$ cat config.mk
export PLATFORM = asap7
export DESIGN_NAME = pingpong_drain
export DESIGN_NICKNAME = d
export VERILOG_FILES = /design/src/rtl/pingpong_drain.sv
export SDC_FILE = /design/constraint.sdc
export NUM_CORES = 1
export LEC_CHECK = 0
export ABC_CLOCK_PERIOD_IN_PS = 170
export BUFFER_PORTS_ARGS = -buffer_cell BUFx3_ASAP7_75t_R
export CORE_MARGIN = 2.5
export CORE_UTILIZATION = 29
export CORNER = BC
export CTS_CLUSTER_SIZE = 10
export DETAILED_ROUTE_END_ITERATION = 6
export HOLD_SLACK_MARGIN = 5.0
export SYNTH_ARGS = -nofsm -noshare
export SYNTH_HDL_FRONTEND = slang
export SYNTH_SLANG_ARGS = --single-unit
export TNS_END_PERCENT = 10
$ cat constraint.sdc
# times in ps, capacitances in fF
create_clock -name clk -period 170 [get_ports clk]
set_clock_uncertainty 5 [all_clocks]
set_input_delay 0 -clock clk [delete_from_list [all_inputs] [get_ports clk]]
set_output_delay 0 -clock clk [all_outputs]
set_load 2 [all_outputs]
$ cat src/rtl/pingpong_drain.sv
// rtl/pingpong_drain.sv - two-bank ping-pong buffer: fill one bank while the other drains
module pingpong_drain #(
  parameter int WIDTH = 8,
  parameter int DEPTH = 4
) (
  input  logic             clk,
  input  logic             reset_n,
  input  logic             wr_valid,
  input  logic [WIDTH-1:0] wr_data,
  output logic             wr_ready,
  output logic             rd_valid,
  output logic [WIDTH-1:0] rd_data,
  input  logic             rd_ready,
  output logic             rd_last,
  output logic [1:0]       bank_full
);

  localparam int IW = $clog2(DEPTH);
  localparam logic [IW-1:0] LAST_IDX = IW'(DEPTH - 1);

  logic [WIDTH-1:0] mem [2][DEPTH];
  logic [1:0]       full;
  logic             wb;
  logic             rb;
  logic [IW-1:0]    wi;
  logic [IW-1:0]    ri;

  logic wr_fire;
  logic rd_fire;
  logic wr_last;

  // Outputs decode registered state only; a release never bypasses into wr_ready.
  assign wr_ready  = !full[wb];
  assign rd_valid  = full[rb];
  assign rd_data   = mem[rb][ri];
  assign rd_last   = rd_valid && (ri == LAST_IDX);
  assign bank_full = full;

  assign wr_fire = wr_valid && wr_ready;
  assign rd_fire = rd_valid && rd_ready;
  assign wr_last = (wi == LAST_IDX);

  always_ff @(posedge clk or negedge reset_n) begin
    if (!reset_n) begin
      full <= 2'b00;
      wb   <= 1'b0;
      wi   <= '0;
      rb   <= 1'b0;
      ri   <= '0;
      for (int b = 0; b < 2; b++) begin
        for (int i = 0; i < DEPTH; i++) begin
          mem[b][i] <= '0;
        end
      end
    end else begin
      // The write bank is never full and the read bank always is, so the
      // two updates below always touch different full bits.
      if (wr_fire) begin
        mem[wb][wi] <= wr_data;
        if (wr_last) begin
          full[wb] <= 1'b1;
          wb       <= ~wb;
          wi       <= '0;
        end else begin
          wi <= wi + 1'b1;
        end
      end
      if (rd_fire) begin
        if (rd_last) begin
          full[rb] <= 1'b0;
          rb       <= ~rb;
          ri       <= '0;
        end else begin
          ri <= ri + 1'b1;
        end
      end
    end
  end

endmodule

$ cat asap7_excerpts/config.mk
# Some lines of asap7/config.mk
# The design's config.mk overrides what is set with ?=.
export DONT_USE_CELLS          = *x1p*_ASAP7* *xp*_ASAP7*
export DONT_USE_CELLS          += SDF* ICG*
export MIN_ROUTING_LAYER       ?= M2
export MIN_CLK_ROUTING_LAYER   ?= M4
export MAX_ROUTING_LAYER       ?= M7
$ cat asap7_excerpts/tech.lef
# Some lines of asap7/lef/asap7_tech_1x_201209.lef
LAYER M2
  TYPE ROUTING ;
  DIRECTION HORIZONTAL ;
  WIDTH 0.018 ;
  PITCH 0.045 0.036 ;
END M2
LAYER M3
  TYPE ROUTING ;
  DIRECTION VERTICAL ;
  PITCH 0.036 ;
  WIDTH 0.018 ;
END M3
LAYER M4
  TYPE ROUTING ;
  DIRECTION HORIZONTAL ;
  PITCH 0.048 ;
  WIDTH 0.024 ;
END M4
LAYER M5
  TYPE ROUTING ;
  DIRECTION VERTICAL ;
  PITCH 0.048 ;
  WIDTH 0.024 ;
END M5
LAYER M6
  TYPE ROUTING ;
  DIRECTION HORIZONTAL ;
  PITCH 0.064 ;
  WIDTH 0.032 ;
END M6
LAYER M7
  TYPE ROUTING ;
  DIRECTION VERTICAL ;
  PITCH 0.064 ;
  WIDTH 0.032 ;
  TYPE ROUTING ;
  DIRECTION VERTICAL ;
END M7
# Some lines of asap7/lef/asap7sc7p5t_28_R_1x_220121a.lef
SITE asap7sc7p5t
  CLASS CORE ;
  SIZE 0.054 BY 0.270 ;
END asap7sc7p5t
$ cat asap7_excerpts/setRC.tcl
# Some lines of asap7/setRC.tcl
# kohm/um and fF/um, for estimates until the routed wires are extracted.
set_layer_rc -layer M2 -resistance 4.62311E-02 -capacitance 1.84542E-01
set_layer_rc -layer M3 -resistance 3.63251E-02 -capacitance 1.53955E-01
set_layer_rc -layer M4 -resistance 2.03083E-02 -capacitance 1.89434E-01
set_layer_rc -layer M5 -resistance 1.93005E-02 -capacitance 1.71593E-01
set_layer_rc -layer M6 -resistance 1.18619E-02 -capacitance 1.76146E-01
set_layer_rc -layer M7 -resistance 1.25311E-02 -capacitance 1.47030E-01
set_wire_rc -signal -resistance 3.23151E-02 -capacitance 1.73323E-01
set_wire_rc -clock -resistance 5.13971E-02 -capacitance 1.44549E-01
$ cat asap7_excerpts/cells.lib
/* Parts of the Liberty data used for synthesis and timing (excerpt, values as in the source).
   Cells: for some kinds of gate, the type with the most instances after synthesis. Some cells of
   the worst setup path after synthesis are included. Delay tables are given for some arcs of that
   path. All files have the units and conditions of the first. Other cells, attributes and tables
   are omitted. */
/* asap7/lib/NLDM/asap7sc7p5t_AO_RVT_FF_nldm_211120.lib.gz */
library (asap7sc7p5t_AO_RVT_FF_nldm_211120) {
  delay_model : table_lookup;
  capacitive_load_unit (1,ff);
  leakage_power_unit : "1pW";
  time_unit : "1ps";
  voltage_unit : "1V";
  nom_temperature : 0;
  nom_voltage : 0.77;
  operating_conditions (PVT_0P77V_0C) {
    process : 1;
    temperature : 0;
    voltage : 0.77;
  }
  cell (AO21x1_ASAP7_75t_R) {
    area : 0.08748;
    leakage_power () {
      value : 82.0151;
    }
    pin (Y) {
      direction : output;
      function : "(A1 * A2) + (B)";
      max_capacitance : 46.08;
    }
    pin (A1) {
      direction : input;
      capacitance : 0.620008;
    }
    pin (A2) {
      direction : input;
      capacitance : 0.634173;
    }
    pin (B) {
      direction : input;
      capacitance : 0.634463;
    }
  }
}
/* asap7/lib/NLDM/asap7sc7p5t_INVBUF_RVT_FF_nldm_220122.lib.gz */
library (asap7sc7p5t_INVBUF_RVT_FF_nldm_211120) {
  lu_table_template (delay_template_7x7_x1) {
    variable_1 : input_net_transition;
    variable_2 : total_output_net_capacitance;
  }
  cell (BUFx6f_ASAP7_75t_R) {
    area : 0.1458;
    pin (Y) {
      direction : output;
      function : "A";
      max_capacitance : 184.32;
      timing () {
        related_pin : "A";
        timing_sense : positive_unate;
        timing_type : combinational;
        cell_fall (delay_template_7x7_x1) {
          index_1 ("5, 10, 20, 40, 80, 160, 320");
          index_2 ("2.88, 5.76, 11.52, 23.04, 46.08, 92.16, 184.32");
          values ( \
            "11.6621, 13.293, 16.0337, 20.8956, 30.1405, 48.369, 84.7359", \
            "13.3651, 14.9841, 17.745, 22.5971, 31.841, 50.0699, 86.4332", \
            "16.4406, 18.0847, 20.795, 25.6444, 34.9128, 53.1437, 89.5148", \
            "20.8547, 22.59, 25.426, 30.38, 39.6808, 57.9089, 94.2168", \
            "27.0463, 28.9333, 31.9833, 37.1106, 46.4456, 64.7215, 101.006", \
            "35.7222, 37.8226, 41.1084, 46.4533, 55.8543, 74.0139, 110.301", \
            "48.2373, 50.5824, 54.2681, 60.1279, 69.7688, 87.9994, 124.265" \
          );
        }
      }
    }
    pin (A) {
      direction : input;
      capacitance : 1.33316;
    }
  }
}
/* asap7/lib/NLDM/asap7sc7p5t_OA_RVT_FF_nldm_211120.lib.gz */
library (asap7sc7p5t_OA_RVT_FF_nldm_211120) {
  cell (OA21x2_ASAP7_75t_R) {
    area : 0.10206;
    leakage_power () {
      value : 118.393;
    }
    pin (Y) {
      direction : output;
      function : "(A1 * B) + (A2 * B)";
      max_capacitance : 92.16;
    }
    pin (A1) {
      direction : input;
      capacitance : 0.618357;
    }
    pin (A2) {
      direction : input;
      capacitance : 0.64849;
    }
    pin (B) {
      direction : input;
      capacitance : 0.636321;
    }
  }
}
/* asap7/lib/NLDM/asap7sc7p5t_SIMPLE_RVT_FF_nldm_211120.lib.gz */
library (asap7sc7p5t_SIMPLE_RVT_FF_nldm_250407) {
  lu_table_template (delay_template_7x7) {
    variable_1 : input_net_transition;
    variable_2 : total_output_net_capacitance;
  }
  cell (AND2x2_ASAP7_75t_R) {
    area : 0.08748;
    cell_leakage_power : 91.3895;
    leakage_power () {
      value : 91.3895;
    }
    pin (Y) {
      direction : output;
      function : "(A * B)";
      max_capacitance : 92.16;
    }
    pin (A) {
      direction : input;
      capacitance : 0.565527;
    }
    pin (B) {
      direction : input;
      capacitance : 0.577011;
    }
  }
  cell (NAND2x1_ASAP7_75t_R) {
    area : 0.08748;
    cell_leakage_power : 73.0228;
    leakage_power () {
      value : 73.0228;
    }
    pin (Y) {
      direction : output;
      function : "(!A) + (!B)";
      max_capacitance : 46.08;
      timing () {
        related_pin : "B";
        timing_sense : negative_unate;
        timing_type : combinational;
        cell_rise (delay_template_7x7) {
          index_1 ("5, 10, 20, 40, 80, 160, 320");
          index_2 ("0.72, 1.44, 2.88, 5.76, 11.52, 23.04, 46.08");
          values ( \
            "6.22961, 8.31209, 12.2772, 19.9626, 35.14, 65.3641, 125.764", \
            "7.80387, 9.91639, 13.8902, 21.6295, 36.8554, 67.1283, 127.512", \
            "10.0462, 12.84, 17.2648, 25.0184, 40.2995, 70.6058, 131.058", \
            "13.3297, 16.99, 22.7989, 31.8865, 47.2529, 77.6117, 138.115", \
            "18.2496, 23.0692, 30.6842, 42.7136, 61.0688, 91.7357, 152.261", \
            "25.8527, 32.0535, 42.1948, 58.0262, 82.2779, 119.461, 180.477", \
            "38.1517, 46.3585, 59.5284, 80.5217, 112.785, 161.697, 236.168" \
          );
        }
      }
    }
    pin (A) {
      direction : input;
      capacitance : 1.07898;
    }
    pin (B) {
      direction : input;
      capacitance : 1.08055;
    }
  }
  cell (OR5x1_ASAP7_75t_R) {
    area : 0.11664;
    pin (Y) {
      direction : output;
      function : "(A) + (B) + (C) + (D) + (E)";
      max_capacitance : 46.08;
      timing () {
        related_pin : "D";
        timing_sense : positive_unate;
        timing_type : combinational;
        cell_fall (delay_template_7x7) {
          index_1 ("5, 10, 20, 40, 80, 160, 320");
          index_2 ("0.72, 1.44, 2.88, 5.76, 11.52, 23.04, 46.08");
          values ( \
            "31.0154, 34.1902, 39.3472, 47.8413, 62.5728, 89.858, 143.277", \
            "31.9488, 35.1254, 40.2692, 48.7728, 63.4906, 90.7866, 144.206", \
            "33.6021, 36.7786, 41.9195, 50.4247, 65.15, 92.4509, 145.871", \
            "36.3921, 39.5975, 44.7668, 53.2798, 68.0244, 95.3381, 148.739", \
            "40.2084, 43.5131, 48.8743, 57.6098, 72.5667, 99.9795, 153.383", \
            "46.3699, 49.8347, 55.3851, 64.3203, 79.5006, 107.21, 160.851", \
            "57.3596, 61.1592, 67.1435, 76.5934, 92.1576, 120.086, 173.673" \
          );
        }
      }
    }
    pin (A) {
      direction : input;
      capacitance : 0.56734;
    }
    pin (B) {
      direction : input;
      capacitance : 0.522478;
    }
    pin (C) {
      direction : input;
      capacitance : 0.520474;
    }
    pin (D) {
      direction : input;
      capacitance : 0.52088;
    }
    pin (E) {
      direction : input;
      capacitance : 0.561649;
    }
  }
}
/* asap7/lib/NLDM/asap7sc7p5t_SEQ_RVT_FF_nldm_220123.lib */
library (asap7sc7p5t_SEQ_RVT_FF_nldm_220123) {
  cell (DFFASRHQNx1_ASAP7_75t_R) {
    area : 0.37908;
    leakage_power () {
      value : 190.671;
    }
    pin (QN) {
      direction : output;
      function : "IQN";
      max_capacitance : 46.08;
    }
    pin (CLK) {
      direction : input;
      capacitance : 0.503152;
    }
    pin (D) {
      direction : input;
      capacitance : 0.623429;
    }
    pin (RESETN) {
      direction : input;
      capacitance : 0.802909;
    }
    pin (SETN) {
      direction : input;
      capacitance : 1.16446;
    }
    ff (IQN,IQNN) {
      clear : "!SETN";
      clocked_on : "CLK";
      next_state : "!D";
      preset : "!RESETN";
    }
  }
}
After elaboration in Yosys (flattened, before gate mapping)
Cells that the tools add are included.
- order comparisons: 10
- eq/ne operators: 2
- bitwise logic cells: 9
- add/sub/neg operators: 2
- reduce and logical (&&, ||, !) cells: 10
- muxes and demuxes: 25
- operators with widths (operator ; number):
    2-to-1 mux 32 bit ; 4
    bitwise mux 64 bit ; 1
    demux 32 bit (select 1 bit) ; 1
    2-to-1 mux 8 bit ; 3
    binary-select mux 8 bit (select 2 bit) ; 1
    demux 8 bit (select 2 bit) ; 1
    2-to-1 mux 2 bit ; 6
    logical AND 1 bit ; 7
    greater-or-equal comparator 3 bit (second input constant) ; 2
    2-to-1 mux 1 bit ; 6
    inverter 2 -> 3 bit ; 2
    adder 2 x 1 -> 2 bit (second input constant) ; 2
    == test 2 bit (second input constant) ; 2
    greater-or-equal comparator 2 bit (second input constant) ; 2
    less-than comparator 1 x 2 -> 1 bit (second input constant) ; 2
    inverter 1 -> 2 bit ; 2
    AND reduction 2 bit ; 2
    less-than comparator 3 x 1 -> 1 bit (second input constant) ; 1
    bitwise AND 2 bit ; 1
    demux 1 bit (select 1 bit) ; 2
    greater-or-equal comparator 1 bit (second input constant) ; 2
    less-than comparator 2 x 1 -> 1 bit (second input constant) ; 1
    inverter 1 bit ; 2
    inverter 2 bit ; 1
    other kinds (2) ; 2
- flip-flop bits (word level): 72
- logic and storage cells: 71
- input port bits: 12
- output and inout port bits: 13

Longest topological paths before layout
- word-level depth: 10
- gate-level depth with buffers: 7
- mapped depth without buffers: 4

Worst setup path after synthesis
No wires, ideal clock.
- kind: register -> register
- start point: register wi[0]
- end point: register mem[14] in the netlist's numbering
- slack: -1.0 ps
- cell stages (with the launch flop): 8
- clock period less this slack: 171.0 ps
- setup time: 14.7 ps
- required time: 150.3 ps
- path buffers: 3
- data arrival time: 151.3 ps
- cell sequence: DFFASRHQNx1 BUFx6f INVx3 OR5x1 BUFx6f BUFx12f NAND2x1 OA21x2
- longest elaborated chain between the ends: 8
- elaborated cells between the ends (all ways): 9
- classes of those cells: 2 x order compare; 5 x mux; 1 x bitwise; 1 x reduce/logical
- RTL lines (element ; RTL line ; RTL):
    from (decl) ; 25 ; logic [IW-1:0] wi;
    from (signal assigned) ; 65 ; wi <= wi + 1'b1;
    inverter 2 -> 3 bit (not written as such) (*) ; 59 ; mem[wb][wi] <= wr_data;
    greater-or-equal comparator 3 bit (not written as such) / less-than comparator 3 x 1 -> 1 bit (equally long branches) ; 59 ;
    logical AND 1 bit (not written as such) ; 59 ;
    2-to-1 mux 8 bit (not written as such) ; 59 ;
    demux 8 bit (select 2 bit) (*) ; 59 ;
    2-to-1 mux 32 bit (not written as such) (*) ; 59 ;
    demux 32 bit (select 1 bit) (*) ; 59 ;
    bitwise mux 64 bit (*) ; 59 ;
    to (signal, indexed assignment) ; 59 ;
    to (decl) ; 21 ; logic [WIDTH-1:0] mem [2][DEPTH];
Mark *: on every way between the ends. The rest lies on a longest branch, timed or not.
A chain may end at the register's enable or synchronous reset.

Worst setup path in the final report
- start point: register rb
- end point: output rd_data[6]
- longest elaborated chain between the ends: 7
- RTL lines (element ; RTL line ; RTL):
    from (decl) ; 24 ; logic rb;
    from (signal assigned) ; 71 ; rb <= ~rb;
    inverter 1 -> 2 bit (not written as such) ; 35 ; assign rd_data = mem[rb][ri];
    2-to-1 mux 32 bit (not written as such) (3 in series) ; 35 ;
    binary-select mux 8 bit (select 2 bit) ; 35 ;
    2-to-1 mux 8 bit (not written as such) (2 in series) ; 35 ;
    to (decl) ; 12 ; output logic [WIDTH-1:0] rd_data,
No other way between the ends. The select of a mux whose other input is x is not followed.

The excerpt's cells in the synthesized netlist
- instances and area (library cell ; number ; area (um2)):
    DFFASRHQNx1 ; 72 ; 27.294
    AO21x1 ; 54 ; 4.724
    NAND2x1 ; 45 ; 3.937
    OA21x2 ; 40 ; 4.082
    AND2x2 ; 33 ; 2.887
    BUFx6f ; 10 ; 1.458
    OR5x1 ; 5 ; 0.583
    types not in the excerpt (23) ; 92 ; 10.629
    all cells ; 351 ; 55.594

Worst setup path after synthesis, arc by arc
No wires, ideal clock.
- kind: register -> register
- launch clock arrival: 0.0 ps
- arc by arc (library cell ; timing arc ; edge in and out ; input transition (ps) ; load (fF) ; cell delay (ps) ; arrival at the output (ps)):
    DFFASRHQNx1 ; CLK->QN ; rise->rise ; 0.0 ; 1.33 ; 38.4 ; 38.4
    BUFx6f ; A->Y ; rise->rise ; 17.7 ; 7.10 ; 17.1 ; 55.5
    INVx3 ; A->Y ; rise->fall ; 10.7 ; 2.41 ; 6.1 ; 61.6
    OR5x1 ; D->Y ; fall->fall ; 6.9 ; 1.33 ; 34.1 ; 95.7
    BUFx6f ; A->Y ; fall->fall ; 14.7 ; 9.08 ; 18.0 ; 113.7
    BUFx12f ; A->Y ; fall->fall ; 11.3 ; 7.35 ; 14.7 ; 128.4
    NAND2x1 ; B->Y ; fall->rise ; 7.3 ; 0.64 ; 6.7 ; 135.1
    OA21x2 ; B->Y ; rise->rise ; 12.9 ; 0.62 ; 16.2 ; 151.3
- data arrival time: 151.3 ps
- required time: 150.3 ps
- slack: -1.0 ps

==> metrics.cfg <==
[pwr]
switching_share=0.3425
power_density_nw_per_um2=57340
p_total_uw=4116
p_clk_frac=0.123
power_frac_comb=0.543
p_sw_uw=1410
pwr-share-seq=0.335
total_leakage_power_uw=0.03833
p_int_uw=2706
max-vdd-ir-drop_uv=10230

[synthesis]
synth-xor-area-share=0.005770
synth_compound_area_frac=0.2221
synthAdderAreaFrac=0
syn_area_um2=55.59
netlist_instances=351
synth_area_per_cell_um2=0.1584
synth_comb_area_leader=compound AO/OA/AOI/OAI gates
ys_seq_area_frac=0.4910
yosys.cell_types.count=30
ys_warn_count=1
synth-seq-cells=72
synthSimpleGateAreaFrac=0.2022

[clocking]
clock_path_buffers=2
clk_latency_ps=46
htreeDepth=3
cts_buffers=9
root_buffer=BUFx4
cts_tree=done
numClockSinks=72
clk_pin_slew_ps=17

[timing]
worstMarginPinSlew_ps=99.77
finalHoldViolCount=0
final-setup-viol-count=43
max_freq_mhz=4674
fin_ws_ps=-43.94
layout_min_cycle_time_ps=213.9
finalCritPeriodShare=1.258
rsz0062_at_grt=true
slew_headroom=0.6882
finalMaxSlewViolations=0

[critical_path]
critPathArrivalTime_ps=209
timing.reg2reg.setup_slack_ps=-8
regToRegStartpoint=wi[0]
crit_path_start_kind=register
crit_fanout=3
cp_data_required_time_ps=165
crit_type=reg2out
critPathCaptureType=output pin
reg2regPathDepth=5
r2r_end=mem[11]

[grt]
grt_pass1_vias=3552
grt_pass1_wl_um=1928
grtUsageTotal=0.04200
grt_max_degree=29
grt_overflow=0

[die]
start_util=0.2991
io_pins=25
core_um2=185.9
fp.dieW_um=18.85
rows=50
dieArea_um2=355.1
die_y_um=18.85

[layout]
antennaDiodeCount=0
fin_area_um2=71.78
nets=528
drive_gt1_frac=0.4376
area_growth_pct=29.11
final_util=0.3861

[placement]
post-place-ws_ps=-1.041
hpwl_um=816.5
port_buffers=24
gp_congestion=0.5377
placed_cell_area_um2=64.08

[status]
violations=setup timing
status=complete, but fails checks

[min_path]
min_path_type=in2reg
min_to=mem[43]
hold_depth=5
holdCritStartpoint=wr_data[3]

[flow_run]
maxCapViolations=0

[drt]
ant_nets=0
routed_wl_um=1241
drc=0
drtPass1Iterations=3
vias=3886
wire_per_inst_um=1.998
drt_iter0_drc=52
via_per_inst=6.258

cell type report:
type,count,area (um2)
fillers,889,114.1
flip-flops and latches,72,27.29
multi-input cells,238,24.65
repair buffers,109,10.89
tie cells,72,3.149
well taps,100,2.916
clock buffers,15,1.925
inverters,14,0.8748
clock inverters,1,0.07290
power groups by stage:
stage                     registers [uW]  logic [uW]  clock network (uW)
after floorplan                     1350        1540                   0
after global placement              1390        1920                   0
after detailed placement            1390        1930                   0
after CTS                           1380        2160                 508
after global routing                1400        2330                 528
final                               1380        2230                 505
kinds of logic after synthesis:
group	after synthesis
AO/OA/AOI/OAI	118
AND/OR/NAND/NOR	118
flip-flops	72
buffers and inverters	40
XOR/XNOR	2
other	1
cells in the final DEF, fill, tap and decap left out, types with 3 or more instances in the layout:
cell type,Yosys,final
DFFASRHQNx1,72,72
TIEHIx1,1,72
AO21x1,54,54
NAND2x1,45,43
BUFx3,6,43
OA21x2,40,40
BUFx2,5,40
AND2x2,33,26
NOR2x1,25,25
BUFx6f,10,24
BUFx4,0,9
AND2x4,0,7
AOI221x1,7,7
INVx1,7,6
AO22x2,0,6
OR5x1,5,5
INVx2,3,4
OA211x2,4,4
BUFx8,0,4
AOI21x1,3,3
AND5x2,3,3
BUFx12f,4,3
metrics by stage:
stage	instances	TNS, ps	hold slack (ps)
after global placement	555	0	5.654
after detailed placement	555	-1.324	5.799
final	621	-507.6	6.386
after floorplan	422	-2.202	-21.90
after CTS	617	-463.0	5.245
after global routing	621	-712.8	6.200
metal layers:
layer	wire, um	GRT usage	vias to the layer above
M4	126	0.01481	25
M1	-	-	1449
M5	23	0.008767	0
M2	470	0.09423	2218
M3	621	0.08521	194
M7	0	0	-
M6	0	0	0
state kept, by name (all words and copies together), names as in the netlist:
name       count
bank_full      2
mem           64
rb             1
ri             2
wb             1
wi             2
critical path, cell delays in order (launching register included):
cell	delay, ps
DFFASRHQNx1	56
BUFx6f	22
AND2x4	15
OA211x2	25
OR4x1	27
BUFx3	17
synth_stat cells:
library cell  number  area, um2
INVx4              2     0.1750
NOR2x1            25      2.187
NOR2x2             2     0.2916
OR5x1              5     0.5832
AOI221x1           7      1.429
INVx5              1     0.1021
AOI21x1            3     0.3499
OA21x2            40      4.082
NAND2x1           45      3.937
TIEHIx1            1    0.04374
AO21x1            54      4.724
AND2x2            33      2.887
BUFx6f            10      1.458
BUFx12f            4      1.050
INVx3              1    0.07290
AO22x1             7     0.9185
INVx1              7     0.3062
AND5x2             3     0.8748
BUFx2              5     0.3645
AND3x1             2     0.1750
OA22x2             1     0.1458
BUFx3              6     0.5249
XNOR2x2            2     0.3208
OA211x2            4     0.4666
AND4x1             1     0.1021
INVx2              3     0.1750
DFFASRHQNx1       72      27.29
OR4x1              2     0.2041
OAI21x1            2     0.2333
BUFx4f             1     0.1166
how the worst max path moves through the flow:
stage / cells past startpoint / to / start
2_1_floorplan: 7 / mem[14] / wi[0]
3_3_place_gp: 5 / mem[12] / wi[0]
3_5_place_dp: 5 / mem[11] / wi[0]
4_1_cts: 5 / rd_data[6] / rb
5_1_grt: 7 / rd_data[5] / ri[0]
6_report: 5 / rd_data[6] / rb
repair_timing:
action | CTS | global route
cloned | 2 | 1
resized for setup | 27 | 13
pin swaps | 10 | 8
endpoints found under the setup margin | 34 | 63
setup buffers | 6 | 2
hold buffers | 38 | 1
hold endpoints to repair | 144 | 1
(Power assumes the default switching activity.)
